==> src/rtl/bram_pkg.sv <==
`default_nettype none
// ============================================================================
//  Module   : bram_pkg
//  Purpose  : Shared constants and helpers for the block-RAM arbiter.
//             MAX_REQ bounds the requester count, IDX_W is the width of a
//             requester index, onehot() expands an index into a MAX_REQ-wide
//             one-hot vector, slice_lo() gives the low bit of slice k on a
//             flattened per-requester bus.
//  Revision : 1.0 - initial release
// ============================================================================
package bram_pkg;

  localparam int MAX_REQ = 8;
  localparam int IDX_W   = 3;

  function automatic logic [MAX_REQ-1:0] onehot(input logic [IDX_W-1:0] idx);
    logic [MAX_REQ-1:0] v;
    v      = '0;
    v[idx] = 1'b1;
    return v;
  endfunction

  function automatic int slice_lo(input int k, input int width);
    return k * width;
  endfunction

endpackage
`default_nettype wire

==> src/rtl/bram_arbiter_rr_pick.sv <==
`default_nettype none
// ============================================================================
//  Module   : rr_pick
//  Purpose  : Combinational round-robin selector. Scans requesters starting
//             at the pointer, wrapping modulo numReq_p, and picks the first
//             one with its request bit set.
//  Ports    : i_req   - request vector
//             i_ptr   - highest-priority requester index (0..numReq_p-1)
//             o_gnt   - one-hot grant (all zero when nobody requests)
//             o_idx   - index of the granted requester
//             o_valid - a grant was issued
//  Revision : 1.0 - initial release
// ============================================================================
module rr_pick
  import bram_pkg::*;
#(
  parameter int numReq_p = 2
) (
  input  logic [numReq_p-1:0] i_req,
  input  logic [IDX_W-1:0]    i_ptr,
  output logic [numReq_p-1:0] o_gnt,
  output logic [IDX_W-1:0]    o_idx,
  output logic                o_valid
);

  localparam logic [IDX_W:0] c_num = (IDX_W+1)'(numReq_p);

  // Padding to MAX_REQ lets the candidate index address the vector without
  // any width mismatch, whatever numReq_p is.
  logic [MAX_REQ-1:0] w_req_pad;
  logic [IDX_W:0]     w_cand;
  logic               w_found;

  always_comb begin
    w_req_pad                 = '0;
    w_req_pad[numReq_p-1:0]   = i_req;
    w_found                   = 1'b0;
    w_cand                    = '0;
    o_idx                     = '0;
    for (int i = 0; i < numReq_p; i++) begin
      // ptr < numReq_p and i < numReq_p, so one subtraction completes the wrap
      w_cand = {1'b0, i_ptr} + (IDX_W+1)'(i);
      if (w_cand >= c_num) begin
        w_cand = w_cand - c_num;
      end
      if (!w_found && w_req_pad[w_cand[IDX_W-1:0]]) begin
        w_found = 1'b1;
        o_idx   = w_cand[IDX_W-1:0];
      end
    end
  end

  assign o_gnt   = w_found ? numReq_p'(onehot(o_idx)) : '0;
  assign o_valid = w_found;

endmodule
`default_nettype wire

==> src/rtl/bram_arbiter.sv <==
`default_nettype none
// ============================================================================
//  Module   : bram_arbiter
//  Purpose  : Shares one simple dual-port block RAM (write port + read port,
//             read registered on the falling edge) among numReq_p requesters.
//             Write and read ports are arbitrated independently with
//             round-robin; one write and one read may be issued per cycle.
//             Returned read data is routed back with a one-hot rvalid pulse.
//  Ports    : clk_i, rst_ni          - clock, async active-low reset
//             wreq_i/waddr_i/wdata_i - per-requester write request buses
//             wgnt_o                 - one-hot write grant (combinational)
//             rreq_i/raddr_i         - per-requester read request buses
//             rgnt_o                 - one-hot read grant (combinational)
//             rvalid_o/rdata_o       - read return, one-hot valid + shared data
//             mem_*                  - registered command to / data from RAM
//  Revision : 1.0 - initial release
// ============================================================================
module bram_arbiter
  import bram_pkg::*;
#(
  parameter int memSize_p   = 8,
  parameter int dataWidth_p = 16,
  parameter int numReq_p    = 2
) (
  input  logic                            clk_i,
  input  logic                            rst_ni,
  input  logic [numReq_p-1:0]             wreq_i,
  input  logic [numReq_p*memSize_p-1:0]   waddr_i,
  input  logic [numReq_p*dataWidth_p-1:0] wdata_i,
  output logic [numReq_p-1:0]             wgnt_o,
  input  logic [numReq_p-1:0]             rreq_i,
  input  logic [numReq_p*memSize_p-1:0]   raddr_i,
  output logic [numReq_p-1:0]             rgnt_o,
  output logic [numReq_p-1:0]             rvalid_o,
  output logic [dataWidth_p-1:0]          rdata_o,
  output logic                            mem_write_o,
  output logic [memSize_p-1:0]            mem_waddr_o,
  output logic [dataWidth_p-1:0]          mem_wdata_o,
  output logic                            mem_read_o,
  output logic [memSize_p-1:0]            mem_raddr_o,
  input  logic [dataWidth_p-1:0]          mem_rdata_i
);

  localparam logic [IDX_W-1:0] c_last = IDX_W'(numReq_p - 1);

  logic [IDX_W-1:0]       r_wptr, r_rptr;
  logic                   r_mem_write, r_mem_read;
  logic [memSize_p-1:0]   r_waddr, r_raddr;
  logic [dataWidth_p-1:0] r_wdata, r_rdata;
  logic [IDX_W-1:0]       r_rtag;
  logic [numReq_p-1:0]    r_rvalid;

  logic [numReq_p-1:0]    w_wgnt, w_rgnt;
  logic [IDX_W-1:0]       w_widx, w_ridx;
  logic                   w_wvld, w_rvld;
  logic [IDX_W-1:0]       w_wptr_nxt, w_rptr_nxt;
  logic [memSize_p-1:0]   w_waddr, w_raddr;
  logic [dataWidth_p-1:0] w_wdata;

  rr_pick #(.numReq_p(numReq_p)) u_wpick (
    .i_req   (wreq_i),
    .i_ptr   (r_wptr),
    .o_gnt   (w_wgnt),
    .o_idx   (w_widx),
    .o_valid (w_wvld)
  );

  rr_pick #(.numReq_p(numReq_p)) u_rpick (
    .i_req   (rreq_i),
    .i_ptr   (r_rptr),
    .o_gnt   (w_rgnt),
    .o_idx   (w_ridx),
    .o_valid (w_rvld)
  );

  // Grants are hidden while reset is held so no requester believes it was
  // accepted by a cycle that the registers will never capture.
  assign wgnt_o = rst_ni ? w_wgnt : '0;
  assign rgnt_o = rst_ni ? w_rgnt : '0;

  assign w_wptr_nxt = (w_widx == c_last) ? '0 : w_widx + IDX_W'(1);
  assign w_rptr_nxt = (w_ridx == c_last) ? '0 : w_ridx + IDX_W'(1);

  // Route the granted requester's address/data onto the command path.
  always_comb begin
    w_waddr = '0;
    w_wdata = '0;
    w_raddr = '0;
    for (int k = 0; k < numReq_p; k++) begin
      if (w_wgnt[k]) begin
        w_waddr = waddr_i[slice_lo(k, memSize_p)   +: memSize_p];
        w_wdata = wdata_i[slice_lo(k, dataWidth_p) +: dataWidth_p];
      end
      if (w_rgnt[k]) begin
        w_raddr = raddr_i[slice_lo(k, memSize_p) +: memSize_p];
      end
    end
  end

  always_ff @(posedge clk_i or negedge rst_ni) begin
    if (!rst_ni) begin
      r_wptr      <= '0;
      r_rptr      <= '0;
      r_mem_write <= 1'b0;
      r_mem_read  <= 1'b0;
      r_waddr     <= '0;
      r_wdata     <= '0;
      r_raddr     <= '0;
      r_rtag      <= '0;
      r_rvalid    <= '0;
      r_rdata     <= '0;
    end else begin
      r_mem_write <= w_wvld;
      if (w_wvld) begin
        r_waddr <= w_waddr;
        r_wdata <= w_wdata;
        r_wptr  <= w_wptr_nxt;
      end

      // r_mem_read doubles as the valid bit of the read tag: the RAM samples
      // during the cycle it is high, and the data is captured one edge later.
      r_mem_read <= w_rvld;
      if (w_rvld) begin
        r_raddr <= w_raddr;
        r_rtag  <= w_ridx;
        r_rptr  <= w_rptr_nxt;
      end

      r_rvalid <= r_mem_read ? numReq_p'(onehot(r_rtag)) : '0;
      if (r_mem_read) begin
        r_rdata <= mem_rdata_i;
      end
    end
  end

  assign mem_write_o = r_mem_write;
  assign mem_waddr_o = r_waddr;
  assign mem_wdata_o = r_wdata;
  assign mem_read_o  = r_mem_read;
  assign mem_raddr_o = r_raddr;
  assign rvalid_o    = r_rvalid;
  assign rdata_o     = r_rdata;

endmodule
`default_nettype wire
==> config.mk <==
export PLATFORM = ihp-sg13g2
export DESIGN_NAME = bram_arbiter
export DESIGN_NICKNAME = d
export VERILOG_FILES = /design/src/rtl/bram_pkg.sv /design/src/rtl/bram_arbiter_rr_pick.sv /design/src/rtl/bram_arbiter.sv
export SDC_FILE = /design/constraint.sdc
export NUM_CORES = 1
export LEC_CHECK = 0
export BUFFER_PORTS_ARGS = -buffer_cell sg13g2_buf_2
export CORE_ASPECT_RATIO = 1.4
export CORE_MARGIN = 35
export CORE_UTILIZATION = 51
export DETAILED_ROUTE_END_ITERATION = 8
export PLACE_DENSITY = 0.87
export SYNTH_ARGS = -nofsm -noshare
export SYNTH_HDL_FRONTEND = slang
export SYNTH_HIERARCHICAL = 1
export SYNTH_SLANG_ARGS = --single-unit
==> constraint.sdc <==
create_clock -name clk_i -period 2.05 [get_ports clk_i]
set_clock_uncertainty 0.1 [all_clocks]
set_input_delay 0.205 -clock clk_i [delete_from_list [all_inputs] [get_ports clk_i]]
set_output_delay 0.205 -clock clk_i [all_outputs]
set_load 0.02 [all_outputs]
==> out/qor.json, run 1 <==
{
  "worst_hold_path_type": "in -> reg",
  "globalRouteTotalUtil": 0.0724,
  "required_ps": 2160,
  "via_count": 2788,
  "proportion_of_layout_cells_with_a_drive_suffix_above_1": 0.338,
  "area_growth_syn_to_layout_pct": 51.8,
  "dp_cells": 400,
  "portBuffers": 141,
  "place_area_sq_mm": 0.00622,
  "floorplan.io_pins": 142,
  "cp_max_fo": 8,
  "grt.overflow.total": 0,
  "slew_headroom": 0.908,
  "setup_repair_after_global_routing_missed_its_margin": "false",
  "postRouteAntennaNets": 0,
  "detail_route.drc_violations": 0,
  "clk_pin_slew_worst_paths_ps": 30,
  "setup.worst_path.class": "reg -> reg",
  "synth_top_area_frac": 0.601,
  "num_tap_cells": 0,
  "setup_viol_count_final": 0,
  "netlist_top_cells_area": "sg13g2_dfrbpq_1 (60%), sg13g2_mux2_1 (8.0%), sg13g2_a22oi_1 (7.0%), sg13g2_a21oi_1 (6.7%), sg13g2_nor2_1 (5.3%)",
  "cts_max_level": 4,
  "timing_max_transition_violations_final": 0,
  "arrival_ps": 1820,
  "fp.dieW_um": 153,
  "clock_path_buffers": 2,
  "synthesis.yosys.warnings": 5,
  "place_ws_ps": 630,
  "grt_pass1_vias": 2595,
  "yosysSeqAreaShare": 0.601,
  "min_path_cells": 3,
  "hold_ws_ps": 6.93,
  "clock_tree.root_cell": "sg13g2_buf_4",
  "synth.ff_latch_count": 61,
  "num_rows": 30,
  "power_per_cell_area_mw_per_mm2": 691,
  "routed_vias_inst": 5.84,
  "cts-buffers-inserted": 17,
  "routedWlPerCell_um": 34.0,
  "first_pass_grt_wire_length_mm": 21.7,
  "die_area_sq_mm": 0.0287,
  "fin_tns_setup_ps": 0,
  "syn-mean-instance-area_sq_um": 20.1,
  "leakagePower_nw": 190,
  "post-route-util": 0.802,
  "hold_viol": 0,
  "routed_wl_mm": 16.2,
  "timing.critical_path.from_type": "flip-flop",
  "critPathCaptureType": "flip-flop",
  "synth_cell_type_count": 24,
  "post_synth_instance_area_sq_mm": 0.00498,
  "post-layout-total-power_mw": 5.22,
  "ff2ff_setup_slack_ps": 340,
  "finish.instance_area_sq_mm": 0.00756,
  "initial_antenna_violation_count": 0,
  "core_region_area_sq_mm": 0.00942,
  "max_freq_mhz": 585,
  "detail_route.iter0.violations": 199,
  "instances_no_fill": 477,
  "initial_core_util": 0.529,
  "netlist.top_cell.by_area": "sg13g2_dfrbpq_1",
  "finalNetCount": 562,
  "drt_pass1_iterations": 4,
  "timing.max_cap.violations": 0,
  "slew_at_the_pin_closest_to_its_max_slew_limit_ps": 232,
  "post_layout_minimum_cycle_time_ps": 1710,
  "min_period_over_period": 0.834,
  "ff2ff_path_depth": 8,
  "violations": "fanout limit",
  "cts.repair_timing.setup_buffer_count": 0,
  "grt_max_degree": 17,
  "setup_slack_ps": 341,
  "drv_fanout": 1,
  "die_height_um": 187,
  "clkLatencyLatePin_ps": 330,
  "finalWeightedCongestion": 0.576,
  "worst_ir_drop_vdd_mv": 12.6,
  "run_status": "complete, but fails checks",
  "antenna_cells_inserted": 0,
  "cts_tree": "done",
  "instance_count_of_the_mapped_netlist": 248,
  "post_detailed_placement_half_perimeter_wirelength_mm": 11.8,
  "cts_num_sinks": 61
}
-- cells in the mapped netlist --
master and count:
sg13g2_nor2_1 36, sg13g2_buf_2 5, sg13g2_buf_16 1, sg13g2_inv_1 5, sg13g2_or2_2 1, sg13g2_nor2b_2 2, sg13g2_dfrbpq_1 61, sg13g2_mux2_1 22
sg13g2_a21oi_1 37, sg13g2_buf_1 12, sg13g2_a22oi_1 32, sg13g2_nand3b_1 2, sg13g2_nand2b_1 2, sg13g2_buf_4 1, sg13g2_xor2_1 2, sg13g2_and3_1 6
sg13g2_buf_8 4, sg13g2_tielo 2, sg13g2_nor3_1 1, sg13g2_nand2_1 3, sg13g2_or2_1 1, sg13g2_nor2b_1 3, sg13g2_and2_1 5, sg13g2_o21ai_1 2
-- final timing paths --
check | from | to
setup reg to reg | r_wptr[1] | mem_wdata_o[6]
max in group asynchronous | rst_ni | rdata_o[12]
hold / removal | wdata_i[0] | mem_wdata_o[0]
min in group asynchronous | rst_ni | mem_waddr_o[4]
hold reg to reg | r_rtag[0] | rvalid_o[0]
setup / recovery | r_wptr[1] | mem_wdata_o[6]
-- critical path: stages, from the launching register on --
cell	delay, ps
sg13g2_dfrbpq_1	190
sg13g2_o21ai_1	90
sg13g2_and3_1	140
sg13g2_nor2b_2	170
sg13g2_buf_1	150
sg13g2_buf_1	180
sg13g2_a22oi_1	90
sg13g2_dlygate4sd3_1	400
sg13g2_a21oi_1	70
-- what timing repair did --
| item | in CTS | in global routing |
|---|---|---|
| gates resized for setup | 0 | 0 |
| endpoints found under the hold margin | 39 | 10 |
| endpoints found under the setup margin | 0 | 0 |
| hold buffers | 47 | 10 |
-- state kept, by name, indices dropped and copies added, names as in the netlist --
name         cells
mem_raddr_o      8
mem_read_o       1
mem_waddr_o      8
mem_wdata_o     16
mem_write_o      1
r_rptr           3
r_rtag           3
r_wptr           3
rdata_o         16
rvalid_o         2
-- where the power goes --
group | total (mW) | internal (mW) | switching [mW]
clock | 0.914 | 0.591 | 0.323
combinational | 1.69 | 0.748 | 0.940
sequential | 2.62 | 2.41 | 0.209
total | 5.22 | 3.75 | 1.47
-- kinds of logic after synthesis --
| group | share of synthesized area |
|---|---|
| AO/OA/AOI/OAI | 0.141 |
| AND/OR/NAND/NOR | 0.106 |
| buffers and inverters | 0.0631 |
| flip-flops | 0.601 |
| multiplexers | 0.0802 |
| other | 0.00292 |
| XOR/XNOR | 0.00583 |
-- routing by layer --
layer | wire, um | global-route usage
Metal2 | 9250 | 0.202
Metal3 | 6110 | 0.0967
Metal4 | 846 | 0.00455
Metal5 | 0 | 0
-- area by class of cell --
| type | count | area [sq um] |
|---|---|---|
| clock buffer | 17 | 392 |
| clock inverter | 3 | 16.3 |
| fill | 358 | 1860 |
| inverter | 5 | 27.2 |
| multi-input combinational | 157 | 1660 |
| sequential | 61 | 2990 |
| tie | 4 | 29.0 |
| timing repair buffer | 230 | 2440 |
-- layout by cell type (no fill, tap or decap) --
cell type               n
sg13g2_and2_1           5
sg13g2_nand2_1          3
sg13g2_nor2b_2          2
sg13g2_buf_2          141
sg13g2_xor2_1           2
sg13g2_tielo            4
sg13g2_nor3_1           1
sg13g2_dlygate4sd3_1   57
sg13g2_buf_1           32
sg13g2_a21oi_1         37
sg13g2_dfrbpq_1        61
sg13g2_or2_1            1
sg13g2_and3_1           6
sg13g2_a22oi_1         32
sg13g2_nand3b_1         2
sg13g2_buf_8           16
sg13g2_inv_1            8
sg13g2_nand2b_1         2
sg13g2_mux2_1          22
sg13g2_o21ai_1          2
sg13g2_or2_2            1
sg13g2_nor2b_1          3
sg13g2_nor2_1          36
sg13g2_buf_4            1
(Power assumes the default switching activity.)
==> run 2, diff against run 1 <==
Settings changed: CORE_UTILIZATION 51 to 43, PLACE_DENSITY 0.87 to 0.78.
Clock period 2.05 ns to 1.5 ns, I/O delays scaled along.
==> out/qor.json, run 2 (same netlist as run 1, synthesis figures left out) <==
{
  "first_pass_grt_wire_length": {"value": 24.6, "unit": "mm", "change": "+14%"},
  "min_period_over_period": 0.935,
  "arrival": {"value": 1150, "unit": "ps", "change": "-670 ps"},
  "core_region_area": {"value": 0.0110, "unit": "sq mm", "change": "+17%"},
  "place_area": {"value": 0.00626, "unit": "sq mm", "change": "+0.70%"},
  "final-seq-area": {"value": 0.00299, "unit": "sq mm", "change": "unchanged"},
  "grt.overflow.total": {"value": 0, "change": "unchanged"},
  "cp_num_cells": {"value": 5, "change": "-3"},
  "routedWlPerCell": {"value": 34.8, "unit": "um", "change": "+2.3%"},
  "num_tap_cells": {"value": 0, "change": "unchanged"},
  "via_count": {"value": 2937, "change": "+5.3%"},
  "crit_reg_reg_startpoint": "r_wptr[0]",
  "drv_fanout": {"value": 1, "change": "unchanged"},
  "slew_headroom": {"value": 0.902, "change": "-0.00575"},
  "timing.max_cap.violations": {"value": 0, "change": "unchanged"},
  "critPathCaptureType": "output pin",
  "worst_ir_drop_vdd": {"value": 7.01, "unit": "mV", "change": "-44%"},
  "postRouteAntennaNets": {"value": 0, "change": "unchanged"},
  "setup.worst_path.class": "reg -> out",
  "required": {"value": 1250, "unit": "ps", "change": "-910 ps"},
  "die_height": {"value": 197, "unit": "um", "change": "+5.6%"},
  "metal3_length": {"value": 6.53, "unit": "mm", "change": "+6.8%"},
  "num_rows": {"value": 32, "change": "+6.7%"},
  "area_growth_syn_to_layout_pct": 60.5,
  "timing.critical_path.cells": "nand2b_1, and3_1, buf_4, and2_1, buf_2",
  "post_layout_minimum_cycle_time_ps": 1400,
  "portBuffers": {"value": 141, "change": "unchanged"},
  "grt_max_degree": {"value": 17, "change": "unchanged"},
  "final.fill_count": {"value": 449, "change": "+25%"},
  "ff2ff_setup_slack": {"value": 100, "unit": "ps", "change": "-240 ps"},
  "violations": "fanout limit",
  "initial_core_util": {"value": 0.454, "change": "-0.0750"},
  "fin_tns_setup": {"value": 0, "unit": "ps", "change": "unchanged"},
  "clk_pin_slew_worst_paths": {"value": 30, "unit": "ps", "change": "about the same"},
  "proportion_of_layout_cells_with_a_drive_suffix_above_1": {"value": 0.328, "change": "-0.00946"},
  "critical_path.max_stage_delay": {"value": 220, "unit": "ps", "change": "-180 ps"},
  "slew_at_the_pin_closest_to_its_max_slew_limit": {"value": 246, "unit": "ps", "change": "+14.4 ps"},
  "clock_tree.root_cell": "sg13g2_buf_4",
  "hold_viol": {"value": 0, "change": "unchanged"},
  "grt_pass1_vias": {"value": 2884, "change": "+11%"},
  "startpoint": "r_wptr[0]",
  "max_freq_mhz": 713,
  "power_per_cell_area": {"value": 898, "unit": "mW/mm^2", "change": "+30%"},
  "most-common-layout-cells": "sg13g2_buf_2 (145), sg13g2_dlygate4sd3_1 (80), sg13g2_dfrbpq_1 (61)",
  "globalRouteTotalUtil": {"value": 0.0735, "change": "+0.00106"},
  "post-layout-total-power": {"value": 7.18, "unit": "mW", "change": "+37%"},
  "cts_tree": "done",
  "cpMaxStageDelayCell": "sg13g2_dfrbpq_1",
  "min_delay_worst_endpoint": "mem_wdata_o[8]",
  "ff2ff_path_depth": {"value": 6, "change": "-2"},
  "setup_viol_count_final": {"value": 0, "change": "unchanged"},
  "holdCritStartpoint": "wdata_i[24]",
  "leakagePower": {"value": 269, "unit": "nW", "change": "+42%"},
  "clkLatencyLatePin": {"value": 320, "unit": "ps", "change": "about the same"},
  "fp.dieW": {"value": 161, "unit": "um", "change": "+4.8%"},
  "worst_hold_path_type": "in -> reg",
  "initial_antenna_violation_count": {"value": 0, "change": "unchanged"},
  "detail_route.iter0.violations": {"value": 232, "change": "+17%"},
  "finalNetCount": {"value": 591, "change": "+5.2%"},
  "mostFrequentLayoutCell": "sg13g2_buf_2",
  "timing.critical_path.from_type": "flip-flop",
  "cts-buffers-inserted": {"value": 17, "change": "unchanged"},
  "post_detailed_placement_half_perimeter_wirelength": {"value": 12.3, "unit": "mm", "change": "+4.2%"},
  "timing_max_transition_violations_final": {"value": 0, "change": "unchanged"},
  "cp_max_fo": {"value": 7, "change": "-1"},
  "drt_pass1_iterations": {"value": 4, "change": "unchanged"},
  "timing.critical_path.buf_inv": {"value": 2, "change": "-1"},
  "cts_num_sinks": {"value": 61, "change": "unchanged"},
  "min_path_cells": {"value": 3, "change": "unchanged"},
  "cts_max_level": {"value": 4, "change": "unchanged"},
  "routed_vias_inst": {"value": 5.80, "change": "-0.69%"},
  "finalWeightedCongestion": {"value": 0.595, "change": "+3.3%"},
  "drt-metal2-wl": {"value": 10.2, "unit": "mm", "change": "+10%"},
  "multiInputGateArea": {"value": 0.00166, "unit": "sq mm", "change": "unchanged"},
  "metal4_wirelength": {"value": 847, "unit": "um", "change": "+0.12%"},
  "critical-path-top-delay-family": "simple AND/OR/NAND/NOR gates",
  "regToRegEndpoint": "mem_wdata_o[0]",
  "floorplan.io_pins": {"value": 142, "change": "unchanged"},
  "die_area": {"value": 0.0317, "unit": "sq mm", "change": "+11%"},
  "finish.instance_area": {"value": 0.00799, "unit": "sq mm", "change": "+5.7%"},
  "setup_repair_after_global_routing_missed_its_margin": "false",
  "run_status": "complete, but fails checks",
  "routed_wl": {"value": 17.6, "unit": "mm", "change": "+8.5%"},
  "clock_path_buffers": {"value": 2, "change": "unchanged"},
  "antenna_cells_inserted": {"value": 0, "change": "unchanged"},
  "detail_route.drc_violations": {"value": 0, "change": "unchanged"}
}
run 2: cell types whose count changed in the layout (fill, tap and decap cells not counted):
cell / previous run / this run
sg13g2_dlygate4sd3_1: 57 / 80
sg13g2_buf_2: 141 / 145
sg13g2_buf_1: 32 / 33
sg13g2_buf_4: 1 / 2
run 2: stage by stage:
step / hold slack, ps / std cells / utilization / setup WS [ps]
finish: 17.2 / 506 / 0.728 / 97.5
floorplan: 137 / 250 / - / 452
global placement: 149 / 405 / 0.570 / 285
CTS: 8.18 / 505 / 0.727 / 15.7
detailed placement: 154 / 405 / 0.570 / 206
global route: 3.35 / 506 / 0.728 / 1.80
run 2: area by class of cell:
type / instances / share of cell area
Inverter: 5 / 0.00341
Tie cell: 4 / 0.00363
Clock inverter: 3 / 0.00204
Clock buffer: 17 / 0.0491
Timing Repair Buffer: 259 / 0.360
Multi-Input combinational cell: 157 / 0.208
Sequential cell: 61 / 0.374
run 2: report_power, final:
| group | switching (mW) | internal [mW] |
|---|---|---|
| Combinational | 1.28 | 1.04 |
| Sequential | 0.291 | 3.30 |
| Clock | 0.454 | 0.807 |
| Total | 2.03 | 5.15 |
run 2: how the worst max path moves through the flow:
stage	end	slack (ps)
finish	wgnt_o[1]	100
global route	wgnt_o[1]	2
CTS	wgnt_o[1]	20
detailed placement	mem_wdata_o[11]	210
global placement	mem_wdata_o[4]	280
floorplan	mem_wdata_o[10]	450
run 2: per-layer routing:
layer,vias up,global-route usage,part of all wire
Metal1,1429,-,-
Metal2,1387,0.206,0.58
Metal3,121,0.0966,0.37
Metal4,0,0.00319,0.048
Metal5,-,0,0
run 2: worst reg2reg max path, stage by stage, from the launching register on:
cell,delay (ps)
sg13g2_dfrbpq_1,220
sg13g2_nand2b_1,90
sg13g2_and3_1,190
sg13g2_buf_4,150
sg13g2_a22oi_1,70
sg13g2_dlygate4sd3_1,390
sg13g2_a21oi_1,70
run 2: repair_timing:
item | 4_1_cts | 5_1_grt
endpoints found under the hold margin | 49 | 0
hold buffers | 80 | 0
resized for setup | 0 | 2
setup buffers | 0 | 1
setup endpoints to repair | 0 | 4
==> run 3, diff against run 2 <==
Settings changed: ABC_AREA set to 1, BUFFER_PORTS_ARGS -buffer_cell sg13g2_buf_2 to unset, CORE_UTILIZATION 43 to 55, CTS_BUF_LIST set to sg13g2_buf_16, DONT_BUFFER_PORTS set to 1, PLACE_DENSITY 0.78 to 0.77.
==> out/qor.json, run 3 <==
{
  "setup_viol_count_final": {"value": 0, "change": "unchanged"},
  "setup_repair_after_global_routing_missed_its_margin": "false",
  "num_tap_cells": {"value": 0, "change": "unchanged"},
  "timing.critical_path.from_type": "flip-flop",
  "arrival": {"value": 1360, "unit": "ps", "change": "+210 ps"},
  "first_pass_grt_wire_length": {"value": 20.4, "unit": "mm", "change": "-17%"},
  "timing.max_cap.violations": {"value": 0, "change": "unchanged"},
  "initial_antenna_violation_count": {"value": 0, "change": "unchanged"},
  "cp_max_fo": {"value": 5, "change": "-2"},
  "cts_num_sinks": {"value": 61, "change": "unchanged"},
  "required": {"value": 1490, "unit": "ps", "change": "+240 ps"},
  "yosysMostFrequentCell": "sg13g2_dfrbpq_1",
  "num_rows": {"value": 30, "change": "-6.3%"},
  "run_status": "complete, but fails checks",
  "grt_max_degree": {"value": 44, "change": "+27"},
  "antenna_cells_inserted": {"value": 0, "change": "unchanged"},
  "routed_vias_inst": {"value": 6.28, "change": "+8.3%"},
  "timing.critical_path.cells": "inv_2, nand2_2, nand2_1, nand3_1, nor2b_1, nor2b_2, nand2_1, a21oi_1, dlygate4sd3_1",
  "synth_top_area_frac": {"value": 0.558, "change": "-0.0423"},
  "cpMostUsedCell": "sg13g2_nand2_1",
  "detail_route.iter0.violations": {"value": 139, "change": "-40%"},
  "min_period_over_period": {"value": 0.917, "change": "-0.0182"},
  "slew_at_the_pin_closest_to_its_max_slew_limit": {"value": 238, "unit": "ps", "change": "-8.45 ps"},
  "cts_tree": "done",
  "area_growth_syn_to_layout_pct": 31.9,
  "ys_top_cells_by_count": "sg13g2_dfrbpq_1 (61), sg13g2_a21oi_1 (50), sg13g2_nor2_1 (35), sg13g2_nand2_1 (30), sg13g2_nand2_2 (22)",
  "regToRegEndpoint": "mem_raddr_o[7]",
  "clk_pin_slew_worst_paths": {"value": 20, "unit": "ps", "change": "about the same"},
  "grt.overflow.total": {"value": 0, "change": "unchanged"},
  "clkLatencyLatePin": {"value": 200, "unit": "ps", "change": "-120 ps"},
  "postRouteAntennaNets": {"value": 0, "change": "unchanged"},
  "hold_ws": {"value": -47.5, "unit": "ps", "change": "-64.8 ps"},
  "post_layout_minimum_cycle_time": {"value": 1380, "unit": "ps", "change": "-27.3 ps"},
  "max_freq": {"value": 727, "unit": "MHz", "change": "+2.0%"},
  "finalNetCount": {"value": 471, "change": "-20%"},
  "cpMaxStageDelayCell": "sg13g2_dlygate4sd3_1",
  "hold_viol": {"value": 38, "change": "+38"},
  "netlist.top_cell.by_area": "sg13g2_dfrbpq_1",
  "drt_pass1_iterations": {"value": 4, "change": "unchanged"},
  "die_height": {"value": 187, "unit": "um", "change": "-5.4%"},
  "finalWeightedCongestion": {"value": 0.571, "change": "-4.0%"},
  "most_used_flip_flop_cell_after_synthesis": "sg13g2_dfrbpq_1",
  "post_synth_instance_area": {"value": 0.00535, "unit": "sq mm", "change": "+7.5%"},
  "leakagePower": {"value": 222, "unit": "nW", "change": "-18%"},
  "place_area": {"value": 0.00533, "unit": "sq mm", "change": "-15%"},
  "initial_core_util": {"value": 0.568, "change": "+0.115"},
  "grt_pass1_vias": {"value": 2407, "change": "-17%"},
  "clock_path_buffers": {"value": 2, "change": "unchanged"},
  "setup.worst_path.class": "reg -> reg",
  "ff2ff_setup_slack": {"value": 120, "unit": "ps", "change": "+30 ps"},
  "detail_route.drc_violations": {"value": 0, "change": "unchanged"},
  "synth_cell_type_count": {"value": 24, "change": "unchanged"},
  "core_region_area": {"value": 0.00942, "unit": "sq mm", "change": "-14%"},
  "worst_ir_drop_vdd": {"value": 10.4, "unit": "mV", "change": "+49%"},
  "instance_count_of_the_mapped_netlist": {"value": 301, "change": "+21%"},
  "floorplan.io_pins": {"value": 142, "change": "unchanged"},
  "proportion_of_layout_cells_with_a_drive_suffix_above_1": {"value": 0.187, "change": "-0.142"},
  "synth.ff_latch_count": {"value": 61, "change": "unchanged"},
  "cts-buffers-inserted": {"value": 17, "change": "unchanged"},
  "globalRouteTotalUtil": {"value": 0.0678, "change": "-0.00569"},
  "crit_reg_reg_startpoint": "r_rptr[0]",
  "critPathCaptureType": "flip-flop",
  "drv_fanout": {"value": 1, "change": "unchanged"},
  "violations": "hold timing, fanout limit",
  "critical_path.max_stage_delay": {"value": 370, "unit": "ps", "change": "+150 ps"},
  "routed_wl": {"value": 14.6, "unit": "mm", "change": "-17%"},
  "worst_hold_path_type": "in -> async",
  "via_count": {"value": 2426, "change": "-17%"},
  "yosysSeqAreaShare": {"value": 0.558, "change": "-0.0423"},
  "slew_headroom": {"value": 0.905, "change": "+0.00337"},
  "portBuffers": {"value": 0, "change": "-100%"},
  "ff2ff_path_depth": {"value": 9, "change": "+3"},
  "cts_max_level": {"value": 4, "change": "unchanged"},
  "fin_tns_setup": {"value": 0, "unit": "ps", "change": "unchanged"},
  "syn-mean-instance-area": {"value": 17.8, "unit": "sq um", "change": "-11%"},
  "clock_tree.root_cell": "sg13g2_buf_16",
  "post_detailed_placement_half_perimeter_wirelength": {"value": 10.6, "unit": "mm", "change": "-14%"},
  "finish.instance_area": {"value": 0.00706, "unit": "sq mm", "change": "-12%"},
  "netlist_top_cells_area": "sg13g2_dfrbpq_1 (56%), sg13g2_a21oi_1 (8.5%), sg13g2_mux2_1 (5.8%), sg13g2_a21oi_2 (5.4%), sg13g2_nor2_1 (4.7%)",
  "startpoint": "r_rptr[0]",
  "synthesis.yosys.warnings": {"value": 5, "change": "unchanged"},
  "power_per_cell_area": {"value": 1150, "unit": "mW/mm^2", "change": "+28%"},
  "most-common-layout-cells": "sg13g2_dfrbpq_1 (60), sg13g2_dlygate4sd3_1 (55), sg13g2_a21oi_1 (50)",
  "fp.dieW": {"value": 153, "unit": "um", "change": "-4.7%"},
  "routedWlPerCell": {"value": 37.8, "unit": "um", "change": "+8.8%"},
  "die_area": {"value": 0.0286, "unit": "sq mm", "change": "-9.8%"},
  "timing_max_transition_violations_final": {"value": 0, "change": "unchanged"},
  "mostFrequentLayoutCell": "sg13g2_dfrbpq_1"
}
==> run 3: cell families (layout without fill, tap and decap cells) <==
family,after synthesis,after routing,share of synthesized area
and+or+nand+nor,105,105,0.166
AOI/OAI and AO/OA,75,75,0.148
DFF,61,61,0.558
buffers and inverters,41,124,0.0671
muxes,17,17,0.0576
other,2,4,0.00271
==> run 3: worst max-delay path by stage <==
stage,slack (ps),to
after floorplan,420,mem_wdata_o[10]
after global placement,240,mem_waddr_o[3]
after detailed placement,200,mem_wdata_o[14]
after CTS,50,mem_raddr_o[1]
after global routing,10,mem_waddr_o[4]
final,120,mem_raddr_o[7]
==> run 3: per-stage QoR <==
step	total power [mW]	utilization	hold WS (ps)	instances	setup slack [ps]
finish	8.12	0.750	-47.5	386	125
global route	8.51	0.750	3.45	386	13.0
CTS	8.11	0.745	0.630	380	54.3
detailed placement	5.72	0.566	149	305	197
global placement	5.66	0.566	142	305	243
floorplan	5.25	-	137	303	417
==> run 3: area by class of cell <==
| cell class | instances | area, sq um |
|---|---|---|
| multi-input cells | 197 | 1990 |
| clock buffers | 17 | 771 |
| repair buffers | 84 | 1130 |
| inverters | 20 | 134 |
| flip-flops and latches | 61 | 2990 |
| clock inverters | 3 | 16.3 |
| fillers | 357 | 2360 |
| tie cells | 4 | 29.0 |
==> run 3: per-layer routing <==
| layer | vias up | global-route usage | routed length (um) |
|---|---|---|---|
| Metal1 | 1208 | - | - |
| Metal2 | 1143 | 0.177 | 7800 |
| Metal3 | 75 | 0.103 | 6430 |
| Metal4 | 0 | 0 | 364 |
| Metal5 | - | 0 | 0 |
==> run 3: critical path: cells and delay by family, from the launching register on <==
kind | cells | cell delay [ps]
AND/OR/NAND/NOR | 6 | 490
buffers and inverters | 2 | 400
AO/OA/AOI/OAI | 1 | 70
flip-flops | 1 | 200
==> run 3: what timing repair did <==
item	4_1_cts	5_1_grt
setup endpoints to repair	0	3
hold endpoints to repair	71	0
gates resized for setup	0	2
setup buffers	0	3
hold buffers	55	0
==> run 3: where the power goes <==
group / internal (mW) / total (mW) / switching (mW)
Combinational: 0.782 / 1.72 / 0.935
Clock: 1.64 / 2.23 / 0.591
Sequential: 3.35 / 4.17 / 0.827
Total: 5.77 / 8.12 / 2.35
